$ cat config.mk
export PLATFORM = ihp-sg13g2
export DESIGN_NAME = output_dma_framer
export DESIGN_NICKNAME = d
export VERILOG_FILES = /design/src/rtl/output_dma_framer_pkg.sv /design/src/rtl/output_dma_framer_skid.sv /design/src/rtl/output_dma_framer.sv
export SDC_FILE = /design/constraint.sdc
export NUM_CORES = 1
export LEC_CHECK = 0
export BUFFER_PORTS_ARGS = -buffer_cell sg13g2_buf_2
export CAP_MARGIN = 20
export CORE_MARGIN = 35
export CORE_UTILIZATION = 35
export DETAILED_ROUTE_END_ITERATION = 16
export PLACE_DENSITY = 0.57
export SYNTH_ARGS = -nofsm -noshare
export SYNTH_HDL_FRONTEND = slang
export SYNTH_SLANG_ARGS = --single-unit
export TNS_END_PERCENT = 50
$ cat constraint.sdc
create_clock -name aclk -period 5.8 [get_ports aclk]
set_input_delay 1.16 -clock aclk [delete_from_list [all_inputs] [get_ports aclk]]
set_output_delay 1.16 -clock aclk [all_outputs]
set_load 0.02 [all_outputs]
$ cat src/rtl/output_dma_framer_pkg.sv
// Shared constants and types for the output DMA framer: system widths and FSM encoding.
package output_dma_framer_pkg;

    localparam int OUTPUT_DMA_WIDTH = 64;
    localparam int BEAT_COUNT_WIDTH = 20;

    typedef enum logic [1:0] {
        IDLE  = 2'd0,
        RUN   = 2'd1,
        DRAIN = 2'd2
    } state_e;

endpackage

$ cat src/rtl/output_dma_framer_skid.sv
// Two-entry AXI-Stream register slice (main output register plus skid register).
// The upstream ready is generated by the parent from skid_valid_nxt so it can be registered.
module axis_skid_buffer #(
    parameter int WIDTH = 65
) (
    input  logic             aclk,
    input  logic             aresetn,
    input  logic             push,
    input  logic [WIDTH-1:0] s_payload,
    output logic             skid_valid_nxt,
    output logic [WIDTH-1:0] m_payload,
    output logic             m_valid,
    input  logic             m_ready
);

    logic             main_valid_q, main_valid_d;
    logic [WIDTH-1:0] main_data_q,  main_data_d;
    logic             skid_valid_q, skid_valid_d;
    logic [WIDTH-1:0] skid_data_q,  skid_data_d;
    logic             main_free;

    // The parent only pushes while the skid register was empty last cycle,
    // so a push never coincides with an occupied skid register.
    always_comb begin
        // NOTE: every always_comb output gets a default first so no path can infer a latch.
        main_valid_d = main_valid_q;
        main_data_d  = main_data_q;
        skid_valid_d = skid_valid_q;
        skid_data_d  = skid_data_q;
        main_free    = !main_valid_q || m_ready;

        if (skid_valid_q) begin
            if (main_free) begin
                main_valid_d = 1'b1;
                main_data_d  = skid_data_q;
                skid_valid_d = 1'b0;
            end
        end else if (main_free) begin
            main_valid_d = push;
            if (push) begin
                main_data_d = s_payload;
            end
        end else if (push) begin
            skid_valid_d = 1'b1;
            skid_data_d  = s_payload;
        end
    end

    // NOTE: sequential state uses non-blocking assignments only, so every flop samples pre-edge values.
    always_ff @(posedge aclk or negedge aresetn) begin
        if (!aresetn) begin
            main_valid_q <= 1'b0;
            skid_valid_q <= 1'b0;
            // NOTE: payload registers are reset too because the output data must read 0 during reset.
            main_data_q  <= '0;
            skid_data_q  <= '0;
        end else begin
            main_valid_q <= main_valid_d;
            main_data_q  <= main_data_d;
            skid_valid_q <= skid_valid_d;
            skid_data_q  <= skid_data_d;
        end
    end

    assign skid_valid_nxt = skid_valid_d;
    assign m_payload      = main_data_q;
    assign m_valid        = main_valid_q;

endmodule

$ cat src/rtl/output_dma_framer.sv
// Frames one layer's output stream into a single DMA transfer of a programmed beat count,
// generating M_AXIS_tlast and flagging upstream tlast disagreements.
module output_dma_framer #(
    parameter int DATA_WIDTH       = output_dma_framer_pkg::OUTPUT_DMA_WIDTH,
    parameter int BEAT_COUNT_WIDTH = output_dma_framer_pkg::BEAT_COUNT_WIDTH
) (
    input  logic                        aclk,
    input  logic                        aresetn,
    input  logic                        start,
    input  logic [BEAT_COUNT_WIDTH-1:0] beats_per_frame,
    input  logic [DATA_WIDTH-1:0]       S_AXIS_tdata,
    input  logic                        S_AXIS_tvalid,
    output logic                        S_AXIS_tready,
    input  logic                        S_AXIS_tlast,
    output logic [DATA_WIDTH-1:0]       M_AXIS_tdata,
    output logic                        M_AXIS_tvalid,
    input  logic                        M_AXIS_tready,
    output logic                        M_AXIS_tlast,
    output logic [DATA_WIDTH/8-1:0]     M_AXIS_tkeep,
    output logic                        busy,
    output logic                        done,
    output logic                        err_early_last,
    output logic                        err_late_last
);

    import output_dma_framer_pkg::*;

    state_e                      state_q, state_d;
    logic [BEAT_COUNT_WIDTH-1:0] n_q, n_d;
    logic [BEAT_COUNT_WIDTH-1:0] beat_cnt_q, beat_cnt_d;
    logic [BEAT_COUNT_WIDTH-1:0] last_idx;
    logic                        err_early_q, err_early_d;
    logic                        err_late_q, err_late_d;
    logic                        done_q, done_d;
    logic                        tready_q, tready_d;

    logic                        start_ok;
    logic                        up_hs;
    logic                        is_final;
    logic                        last_popped;
    logic                        skid_valid_nxt;
    logic [DATA_WIDTH:0]         m_payload;

    // A start in the done cycle is dropped: the frame is only truly over one cycle later.
    assign start_ok    = start && (state_q == IDLE) && !done_q;
    assign up_hs       = S_AXIS_tvalid && tready_q;
    assign last_idx    = n_q - 1'b1;
    assign is_final    = (beat_cnt_q == last_idx);
    assign last_popped = M_AXIS_tvalid && M_AXIS_tready && M_AXIS_tlast;

    axis_skid_buffer #(
        .WIDTH (DATA_WIDTH + 1)
    ) u_skid (
        .aclk           (aclk),
        .aresetn        (aresetn),
        .push           (up_hs),
        .s_payload      ({is_final, S_AXIS_tdata}),
        .skid_valid_nxt (skid_valid_nxt),
        .m_payload      (m_payload),
        .m_valid        (M_AXIS_tvalid),
        .m_ready        (M_AXIS_tready)
    );

    always_ff @(posedge aclk or negedge aresetn) begin
        if (!aresetn) begin
            state_q <= IDLE;
        end else begin
            state_q <= state_d;
        end
    end

    always_comb begin
        state_d = state_q;
        unique case (state_q)
            IDLE:    if (start_ok && (beats_per_frame != '0)) state_d = RUN;
            RUN:     if (up_hs && is_final)                   state_d = DRAIN;
            DRAIN:   if (last_popped)                         state_d = IDLE;
            default:                                          state_d = IDLE;
        endcase
    end

    always_comb begin
        n_d         = n_q;
        beat_cnt_d  = beat_cnt_q;
        err_early_d = err_early_q;
        err_late_d  = err_late_q;
        done_d      = 1'b0;

        if (start_ok) begin
            n_d         = beats_per_frame;
            beat_cnt_d  = '0;
            err_early_d = 1'b0;
            err_late_d  = 1'b0;
            done_d      = (beats_per_frame == '0);
        end

        if (up_hs) begin
            if (is_final) begin
                if (!S_AXIS_tlast) err_late_d = 1'b1;
            end else begin
                beat_cnt_d = beat_cnt_q + 1'b1;
                if (S_AXIS_tlast) err_early_d = 1'b1;
            end
        end

        if ((state_q == DRAIN) && last_popped) begin
            done_d = 1'b1;
        end

        // Ready is decided one cycle ahead from next-cycle state, keeping M_AXIS_tready off the upstream path.
        tready_d = (state_d == RUN) && !skid_valid_nxt;
    end

    always_ff @(posedge aclk or negedge aresetn) begin
        if (!aresetn) begin
            n_q         <= '0;
            beat_cnt_q  <= '0;
            err_early_q <= 1'b0;
            err_late_q  <= 1'b0;
            done_q      <= 1'b0;
            tready_q    <= 1'b0;
        end else begin
            n_q         <= n_d;
            beat_cnt_q  <= beat_cnt_d;
            err_early_q <= err_early_d;
            err_late_q  <= err_late_d;
            done_q      <= done_d;
            tready_q    <= tready_d;
        end
    end

    always_comb begin
        busy           = (state_q != IDLE);
        done           = done_q;
        S_AXIS_tready  = tready_q;
        err_early_last = err_early_q;
        err_late_last  = err_late_q;
        M_AXIS_tdata   = m_payload[DATA_WIDTH-1:0];
        M_AXIS_tlast   = m_payload[DATA_WIDTH];
        M_AXIS_tkeep   = '1;
    end

endmodule

## Word level (Yosys, flattened, before mapping)

Cells that the tools add are included.

| word-level totals | value |
|---|---|
| bits in registers | 178 |
| input port bits | 90 |
| output and inout bits | 79 |

| operators by class | value |
|---|---|
| add/subtract/negate cells | 2 |
| eq/ne operators | 4 |
| mux-type cells | 28 |
| bitwise operators | 2 |
| reductions and logical operators | 20 |

Operators by type and width:

| cell | number |
|---|---|
| 65-bit two-way mux | 4 |
| 20-bit two-way mux | 3 |
| 20-bit by 1-bit adder with 20-bit output, second input constant | 1 |
| 20-bit == test | 1 |
| 20-bit zero test | 1 |
| 20-bit nonzero test | 1 |
| 20-bit by 1-bit subtractor with 20-bit output, second input constant | 1 |
| 1-bit two-way mux | 17 |
| 1-bit logical AND | 9 |
| 2-bit two-way mux | 3 |
| 2-bit one-hot mux with 3 select lines | 1 |
| 2-bit by 1-bit == test with 1-bit output, second input constant | 2 |
| 2-bit nonzero test | 2 |
| 1-bit zero test | 3 |
| 3-bit AND reduction | 1 |
| 2-bit == test, second input constant | 1 |
| 2-bit zero test | 1 |
| 1-bit inverter | 2 |
| 2-bit AND reduction | 1 |
| 1-bit logical OR | 1 |

## Logic depth before layout (Yosys ltp)

Gate-level depths: netlist of the first run.

| logic depth | value |
|---|---|
| depth after elaboration | 8 |
| depth in mapped cells | 13 |

## Modules after synthesis

From an unflattened synthesis of the first run, not the netlist that was laid out.

| unflattened totals | value |
|---|---|
| cells, all modules | 672 |
| area total of the unflattened synthesis | 15,895.8 um^2 |

By module, submodules not included:

| module | times used | cells an instance | area each (um^2) | sequential area each (um^2) |
|---|---|---|---|---|
| axis_skid_buffer | 1 | 357 | 10,619.7 | 6,466.5 |
| output_dma_framer | 1 | 315 | 5,276.2 | 2,253.5 |

## Worst setup path before layout of the first run

No wires, ideal clock.

| timing | value |
|---|---|
| path kind | input to register |
| start point | input M_AXIS_tready |
| end point | register u_skid.skid_data_q[14] |
| arrival time | 2,001 ps |
| required time | 5,678 ps |
| path slack | 3,678 ps |
| cell stages on the path | 5 |
| path buffers | 2 |
| path through | nand2b_1 -> nor3_1 -> buf_1 -> buf_1 -> mux2_1 |

| on the way | value |
|---|---|
| cells in the longest elaborated chain, start to end | 3 |

RTL lines:

| item | RTL line | source |
|---|---|---|
| from (decl) | output_dma_framer.sv:17 | `input logic M_AXIS_tready,` |
| 1-bit logical OR | output_dma_framer_skid.sv:30 | `main_free = !main_valid_q \|\| m_ready;` |
| 1-bit inverter (no line) | -- |  |
| 3-bit AND reduction (no line) | -- |  |
| to (signal assigned) | output_dma_framer_skid.sv:61 | `skid_data_q <= skid_data_d;` |
| to (decl) | output_dma_framer_skid.sv:19 | `logic [WIDTH-1:0] skid_data_q, skid_data_d;` |

No other way between the ends.
A chain may end at the register's enable or synchronous reset.

## Final worst setup path of the first run

| timing | value |
|---|---|
| start point | input M_AXIS_tready |
| end point | register u_skid.skid_data_q[43] |

The elaborated chain is that of the path after synthesis.

==> results of run 1 <==
## layout make-up
type                            count  area (um^2)
Multi-Input combinational cell    593         6477
Inverter                           15        81.65
Sequential cell                   178         8720
Clock inverter                     14        76.20
Timing Repair Buffer              256         2148
Tie cell                            8        58.06
Clock buffer                       49         1504
Fill cell                        2753        26450
## cell families (layout without fill, tap and decap cells)
group	count (synthesis)	after routing	synth area share [%]
mux	90	90	10.08
compound gates	175	175	10.15
other cells	1	8	0.04470
buf+inv	100	334	6.348
xor+xnor	21	21	1.878
simple gates	307	307	17.79
flops	178	178	53.71
## state kept, by name (all words and copies together), names as in the netlist
name and flops:
u_skid.m_valid 1, u_skid.skid_valid_q 1, done 1, beat_cnt_q 20
n_q 20, err_early_last 1, err_late_last 1, u_skid.skid_data_q 65
u_skid.m_payload 65, state_q 2, S_AXIS_tready 1
## metal layers
layer,wire (um),GRT usage [%],up-vias
Metal2,17160,12.25,3090
Metal3,17680,10.47,75
Metal4,400,0,0
Metal5,0,0,-
Metal1,-,-,3631
## how the worst max path moves through the flow
stage	startpoint	end	slack [ns]
4_1_cts	M_AXIS_tready	u_skid.skid_data_q[41]	3.25
2_1_floorplan	M_AXIS_tready	u_skid.skid_data_q[14]	3.68
3_3_place_gp	M_AXIS_tready	u_skid.skid_data_q[41]	2.97
6_report	M_AXIS_tready	u_skid.skid_data_q[43]	3.28
5_1_grt	M_AXIS_tready	u_skid.skid_data_q[30]	3.15
3_5_place_dp	M_AXIS_tready	u_skid.skid_data_q[41]	2.87
## per-stage QoR
stage / total power, uW / util (%) / hold WS (ns) / cells
final: 4410 / 41.88 / 0.3011 / 1113
after global routing: 4604 / 41.88 / 0.3149 / 1113
after CTS: 4450 / 41.88 / 0.3028 / 1113
after detailed placement: 3195 / 38.41 / 0.2921 / 1050
after global placement: 3186 / 38.41 / 0.2917 / 1050
after floorplan: 2909 / - / 0.2746 / 879
## synth_stat cells, types with 11 or more instances
master,n,area [um^2]
a21oi_1,133,1207
buf_1,52,377.4
buf_4,13,188.7
buf_8,11,259.5
dfrbpq_1,178,8720
inv_1,15,81.65
mux2_1,88,1597
nand2_1,25,181.4
nand3_1,29,263.1
nand4_1,19,206.8
nor2_1,82,595.1
nor2b_1,70,635.0
nor3_1,11,99.79
nor4_1,14,152.4
o21ai_1,28,254.0
xnor2_1,15,217.7
## critical path, stage by stage
cell and delay, ns:
buf_2 0.06, nand2b_1 0.12, nor3_1 0.51, buf_1 0.26, buf_1 0.23, buf_1 0.22, mux2_1 0.19
## power groups by stage
stage / logic (uW) / clock network (uW) / registers [uW]
2_1_floorplan: 485 / 0 / 2420
3_3_place_gp: 788 / 0 / 2400
3_5_place_dp: 799 / 0 / 2400
4_1_cts: 800 / 1260 / 2390
5_1_grt: 870 / 1310 / 2420
6_report: 784 / 1240 / 2380
==> impl_metrics.tcl, run 1 <==
set metrics [dict create \
    combPwrFrac_pct 17.8 \
    clk_latency_ns 0.37 \
    post_cts_resized 0 \
    hp-class "register to register" \
    holdPathEnd "u_skid.m_payload[34]" \
    clock_sinks 178 \
    htreeDepth 5 \
    synth-seq-area-share_pct 53.71 \
    layout.nets 1191 \
    synth_warnings 1 \
    drv_fanout 1 \
    fmax_mhz 397.4 \
    cts_tree "built" \
    root_buffer "buf_8" \
    drt-pass1-iter-count 4 \
    postCtsHoldBufs 0 \
    die_area_um2 81440 \
    die_x_um 285.4 \
    routed_wl_mm 35.23 \
    diodes 0 \
    fp-row-count 56 \
    syn_inst 872 \
    cell_internal_pwr_uw 3404 \
    rr_worst_depth 9 \
    post_drt_wl_per_cell_um 31.66 \
    cp_max_fo 8 \
    finClkSkew_ns 0.009341 \
    fin_crit_ns 2.517 \
    start_util_pct 35.67 \
    postCtsSetupBuffers 0 \
    grt_overflow 0 \
    irDropWorstVdd_uv 2660 \
    path_clk_slew_ns 0.03 \
    vias 6796 \
    grt_max_degree 17 \
    p_clk_share_pct 28.2 \
    power.switching_uw 1004 \
    hold_depth 2 \
    syn_area_um2 16240 \
    hold_viol_final 0 \
    status "finished with violations" \
    drcViolationCount 0 \
    grt_pass1_vias 7299 \
    powerDensity_nw_per_um2 231.3 \
    taps 0 \
    dp_hpwl_mm 27.69 \
    pre_cts_ws_ns 2.867 \
    worst_pin_slew_ns 0.6707 \
    violations "fanout limit" \
    die_h_um 285.4 \
    regToRegStartpoint "n_q[6]" \
    ys.flop_type "dfrbpq_1" \
    grt_first_pass_wirelength_mm 52.19 \
    final_common_cell "dfrbpq_1" \
    area_growth_pct 17.43 \
    critPathArrivalTime_ns 2.76 \
    antenna_found_initial 0 \
    setup_ws_ns 3.283 \
    fin_tns_setup_ns 0 \
    critPathLaunchType "input pin" \
    sw_frac_of_total_pct 22.76 \
    reg2reg_to "beat_cnt_q[8]" \
    io_pins 169 \
    criticalPathCategory "input pin to register" \
    numCtsBuffers 49 \
    rrSetupSlack_ns 3.49 \
    worstSetupEndpointType "register" \
    synth-seq-cells 178 \
    drv_slew 0 \
    crit_required_ns 6.05 \
    antenna_left 0 \
    viasPerCell 6.106 \
    finalCritPeriodShare_pct 43.39 \
    gr-usage-all-layers_pct 5.648 \
    pwr-share-seq_pct 54.0 \
    placed_area_um2 17490 \
    port_buffers 160 \
    ctsLongestPathBuffers 3 \
    drive_above_1_share_pct 20.84 \
    layout_common_cells "dfrbpq_1, buf_2, a21oi_1" \
    design.core.area_um2 45520 \
    rsz0062_at_grt "no" \
    avgSynthCellArea_um2 18.62 \
    setup_violations 0 \
    maxCapViolCount 0 \
    first_iter_violations 265 \
    place.gp.congestion 0.5424 \
    maxSlewHeadroom_pct 73.25 \
    worstHoldStart "u_skid.m_payload[34]" \
    p_leak_uw 1.771 \
    design_area_um2 19070 \
    yosysUniqueCellTypes 40 \
]
Power figures use the tool's default switching activity.
==> run 2, diff against run 1 <==
--- a/config.mk
+++ b/config.mk
@@ -10,7 +10,7 @@
 export CORE_MARGIN = 35
 export CORE_UTILIZATION = 35
 export DETAILED_ROUTE_END_ITERATION = 16
-export PLACE_DENSITY = 0.57
+export PLACE_DENSITY = 0.59
 export SYNTH_ARGS = -nofsm -noshare
 export SYNTH_HDL_FRONTEND = slang
 export SYNTH_SLANG_ARGS = --single-unit
==> constraint.sdc (replaced) <==
create_clock -name aclk -period 2.05 [get_ports aclk]
set_input_delay 0.41 -clock aclk [delete_from_list [all_inputs] [get_ports aclk]]
set_output_delay 0.41 -clock aclk [all_outputs]
set_load 0.02 [all_outputs]
==> impl_metrics.tcl, run 2 (synthesized netlist as in run 1, its figures left out) <==
set metrics [dict create \
    fillCellCount 2742 \
    antenna_left 0 \
    routed_wl_mm 36.05 \
    die_h_um 285.4 \
    p_leak_uw 1.754 \
    die_x_um 285.4 \
    path_cells "or4_1 -> nor4_2 -> mux2_2 -> or4_2 -> or3_1 -> or3_2 -> buf_4 -> a21oi_2 -> a21o_1" \
    grt_first_pass_wirelength_mm 53.76 \
    regToRegStartpoint "n_q[7]" \
    crit_required_ns 2.30 \
    place.gp.congestion 0.5432 \
    gr-usage-all-layers_pct 5.799 \
    critPathArrivalTime_ns 2.20 \
    hold_viol_final 0 \
    taps 0 \
    clock_sinks 178 \
    criticalPathCategory "register to register" \
    hold_depth 3 \
    pre_cts_ws_ns 0.03878 \
    ctsLongestPathBuffers 3 \
    finalCritPeriodShare_pct 95.10 \
    layout.nets 1222 \
    maxCapViolCount 0 \
    diodes 0 \
    port_buffers 160 \
    design.core.area_um2 45520 \
    status "finished with violations" \
    grt_pass1_vias 7524 \
    drv_fanout 1 \
    dp_hpwl_mm 28.78 \
    post_drt_wl_per_cell_um 31.51 \
    first_iter_violations 258 \
    setup_violations 0 \
    hp-class "input pin to register" \
    die_area_um2 81440 \
    crit_family "simple AND/OR/NAND/NOR gates" \
    fin_crit_ns 1.950 \
    final_common_cell "dfrbpq_1" \
    root_buffer "buf_8" \
    drv_slew 0 \
    drt-pass1-iter-count 4 \
    maxSlewHeadroom_pct 88.00 \
    holdWs_ns 0.2211 \
    fin_tns_setup_ns 0 \
    grt_overflow 0 \
    io_pins 169 \
    cp_slowest_cell "or4_2" \
    cp_max_fo 6 \
    fmax_mhz 512.9 \
    numCtsBuffers 49 \
    crit_buf_inv 1 \
    rrSetupSlack_ns 0.10 \
    vias 6984 \
    finClkSkew_ns 0.006927 \
    holdPathEnd "n_q[3]" \
    worst_pin_slew_ns 0.3008 \
    powerDensity_nw_per_um2 644.0 \
    drive_above_1_share_pct 22.29 \
    drcViolationCount 0 \
    cts_tree "built" \
    irDropWorstVdd_uv 8289 \
    antenna_found_initial 0 \
    area_growth_pct 19.73 \
    layout_common_cells "dfrbpq_1, buf_2, a21oi_1" \
    viasPerCell 6.105 \
    worstHoldStart "beats_per_frame[3]" \
    reg2reg_to "beat_cnt_q[3]" \
    worstSetupEndpointType "register" \
    postCtsHoldBufs 0 \
    start_util_pct 35.67 \
    setup_ws_ns 0.1004 \
    path_clk_slew_ns 0.03 \
    violations "fanout limit" \
    clk_latency_ns 0.37 \
    fp-row-count 56 \
    grt_max_degree 17 \
    htreeDepth 5 \
    rr_worst_depth 9 \
    critPathLaunchType "register" \
    cp_slowest_stage_delay_ns 0.24 \
]
==> run 2: worst register-to-register path: cells and delay by family, from the launching register on <==
kind	cells	stage delay (ns)
AOI/OAI and AO/OA	2	0.24
buffers and inverters	1	0.11
DFF	1	0.20
muxes	1	0.22
and+or+nand+nor	5	1.06
==> run 2: worst max path at each step <==
stage / start / endpoint / slack (ns) / depth (start not counted)
after floorplan: n_q[5] / beat_cnt_q[17] / 0.07 / 12
after global routing: n_q[7] / beat_cnt_q[15] / -0.005 / 10
after CTS: n_q[7] / state_q[1] / 0.02 / 10
after detailed placement: n_q[2] / state_q[1] / 0.04 / 11
after global placement: n_q[7] / state_q[1] / 0.07 / 10
final: n_q[7] / beat_cnt_q[3] / 0.10 / 9
==> run 2: timing repair <==
action	in CTS	in global routing
endpoints found under the setup margin	0	25
setup buffers	0	5
hold endpoints to repair	0	0
gates resized for setup	0	11
==> run 2: metal layers <==
| layer | vias up | wire (um) | track usage, % | share of wire (%) |
|---|---|---|---|---|
| Metal4 | 0 | 407 | 0 | 1.1 |
| Metal2 | 3191 | 18370 | 13.25 | 51 |
| Metal5 | - | 0 | 0 | 0 |
| Metal1 | 3698 | - | - | - |
| Metal3 | 95 | 17270 | 10.22 | 48 |
==> run 2: power breakdown <==
part | switching (uW) | internal [uW]
logic | 1240 | 1090
registers | 470 | 6250
clock network | 1140 | 2330
==> run 2: through the flow <==
step | utilization, % | std cells | area (um^2) | power [uW]
after floorplan | - | 879 | 16290 | 8230
after detailed placement | 39.01 | 1076 | 17760 | 9085
after CTS | 42.48 | 1139 | 19340 | 12590
after global routing | 42.70 | 1144 | 19440 | 13060
final | 42.70 | 1144 | 19440 | 12520
after global placement | 39.01 | 1076 | 17760 | 9050
==> run 2: area by class of cell <==
class	instances	area [um^2]	share of cell area [%]
tie cells	8	58.06	0.2987
repair buffers	287	2500	12.86
clock inverters	14	76.20	0.3920
multi-input cells	593	6496	33.42
clock buffers	49	1504	7.738
inverters	15	81.65	0.4200
flip-flops and latches	178	8722	44.87
==> run 3, diff against run 2 <==
--- a/config.mk
+++ b/config.mk
@@ -7,10 +7,13 @@
 export LEC_CHECK = 0
 export BUFFER_PORTS_ARGS = -buffer_cell sg13g2_buf_2
 export CAP_MARGIN = 20
+export CELL_PAD_IN_SITES_DETAIL_PLACEMENT = 2
+export CELL_PAD_IN_SITES_GLOBAL_PLACEMENT = 2
 export CORE_MARGIN = 35
 export CORE_UTILIZATION = 35
 export DETAILED_ROUTE_END_ITERATION = 16
-export PLACE_DENSITY = 0.59
+export PLACE_DENSITY = 0.8
+export SETUP_SLACK_MARGIN = 0.2
 export SYNTH_ARGS = -nofsm -noshare
 export SYNTH_HDL_FRONTEND = slang
 export SYNTH_SLANG_ARGS = --single-unit
==> impl_metrics.tcl, run 3 (synthesized netlist as in run 1, its figures left out) <==
set metrics [dict create \
    numCtsBuffers 49 \
    powerDensity_nw_per_um2 647.7 \
    grt_overflow 0 \
    hold_depth 3 \
    cts_tree "built" \
    dp_hpwl_mm 32.82 \
    grt_pass1_vias 8290 \
    ctsLongestPathBuffers 3 \
    io_pins 169 \
    clock_sinks 178 \
    postCtsHoldBufs 0 \
    clk_latency_ns 0.38 \
    drive_above_1_share_pct 23.10 \
    fin_crit_ns 1.976 \
    finClkSkew_ns 0.006234 \
    post_drt_wl_per_cell_um 36.72 \
    start_util_pct 35.67 \
    regToRegStartpoint "n_q[6]" \
    post-route-util_pct 43.37 \
    holdPathEnd "n_q[0]" \
    routed_wl_mm 43.08 \
    multi_input_comb_area_um2 6525 \
    layout_common_cells "buf_2, dfrbpq_1, a21oi_1" \
    maxSlewHeadroom_pct 82.31 \
    crit_required_ns 2.29 \
    critPathLaunchType "register" \
    final_common_cell "buf_2" \
    fp-row-count 56 \
    drt-pass1-iter-count 4 \
    setup_violations 0 \
    gr-usage-all-layers_pct 6.861 \
    port_buffers 160 \
    first_iter_violations 296 \
    drv_slew 0 \
    vias 7317 \
    fillCellCount 2877 \
    taps 0 \
    design.core.area_um2 45520 \
    drcViolationCount 0 \
    fin_tns_setup_ns 0 \
    regArea_um2 8729 \
    grt_first_pass_wirelength_mm 63.72 \
    fmax_mhz 506.2 \
    setup_ws_ns 0.07437 \
    drv_fanout 1 \
    rr_worst_depth 11 \
    maxCapViolCount 0 \
    reg2reg_to "beat_cnt_q[9]" \
    antenna_found_initial 0 \
    worstHoldStart "beats_per_frame[0]" \
    viasPerCell 6.238 \
    path_clk_slew_ns 0.03 \
    place.gp.congestion 0.5431 \
    die_area_um2 81440 \
    htreeDepth 5 \
    hp-class "input pin to register" \
    rrSetupSlack_ns 0.07 \
    irDropWorstVdd_uv 9189 \
    area_growth_pct 21.59 \
    root_buffer "buf_8" \
    status "finished with violations" \
    cp_max_fo 8 \
    p_leak_uw 1.725 \
    criticalPathCategory "register to register" \
    worst_pin_slew_ns 0.4435 \
    rsz0062_at_grt "yes" \
    violations "fanout limit" \
    pre_cts_ws_ns 0.02021 \
    die_x_um 285.4 \
    critPathArrivalTime_ns 2.22 \
    die_h_um 285.4 \
    finalCritPeriodShare_pct 96.37 \
    hold_viol_final 0 \
    worstSetupEndpointType "register" \
    layout.nets 1251 \
    antenna_left 0 \
    grt_max_degree 17 \
    diodes 0 \
]
## run 3: cell type report
type / instances / area share, %
Sequential cell: 178 / 44.22
Clock inverter: 14 / 0.3860
Timing Repair Buffer: 316 / 14.02
Multi-Input combinational cell: 593 / 33.05
Clock buffer: 49 / 7.619
Inverter: 15 / 0.4136
Tie cell: 8 / 0.2941
## run 3: where the power goes
part	internal [uW]	switching (uW)	total [uW]
registers	6250	507	6760
logic	1130	1350	2470
clock network	2340	1210	3550
total	9720	3070	12800
## run 3: layer usage
| metal | routed length [um] | vias to the layer above | GRT usage (%) |
|---|---|---|---|
| Metal1 | - | 3761 | - |
| Metal2 | 23470 | 3481 | 16.91 |
| Metal3 | 19140 | 75 | 11.07 |
| Metal4 | 459 | 0 | 0.03139 |
| Metal5 | 0 | - | 0 |
## run 3: per-stage QoR
| step | hold slack [ns] | instances | area, um^2 | total power (uW) |
|---|---|---|---|---|
| global route | 0.1881 | 1173 | 19740 | 13330 |
| detailed placement | 0.2966 | 1083 | 17860 | 9206 |
| global placement | 0.2912 | 1082 | 17860 | 9071 |
| CTS | 0.1851 | 1158 | 19590 | 12840 |
| finish | 0.2099 | 1173 | 19740 | 12790 |
| floorplan | 0.2746 | 879 | 16330 | 8246 |
## run 3: repair_timing
item,CTS,global route
resized for setup,10,9
pin swaps,11,22
endpoints found under the setup margin,27,27
setup buffers,12,15
## run 3: worst max path at each step
stage	slack, ns	from	end
CTS	0.14	n_q[5]	beat_cnt_q[1]
floorplan	0.13	n_q[0]	beat_cnt_q[17]
finish	0.07	n_q[6]	beat_cnt_q[9]
global route	-0.07	n_q[5]	beat_cnt_q[4]
global placement	0.12	n_q[2]	beat_cnt_q[9]
detailed placement	0.02	n_q[2]	beat_cnt_q[9]
## run 3: worst max-delay path, stage by stage, from the launching register on
cell and delay (ns):
dfrbpq_2 0.20, or4_1 0.21, buf_4 0.09, nor4_2 0.15, mux2_2 0.21, or4_2 0.20
or3_1 0.22, buf_1 0.11, nor3_2 0.12, buf_4 0.16, or4_2 0.10, nand3_1 0.08
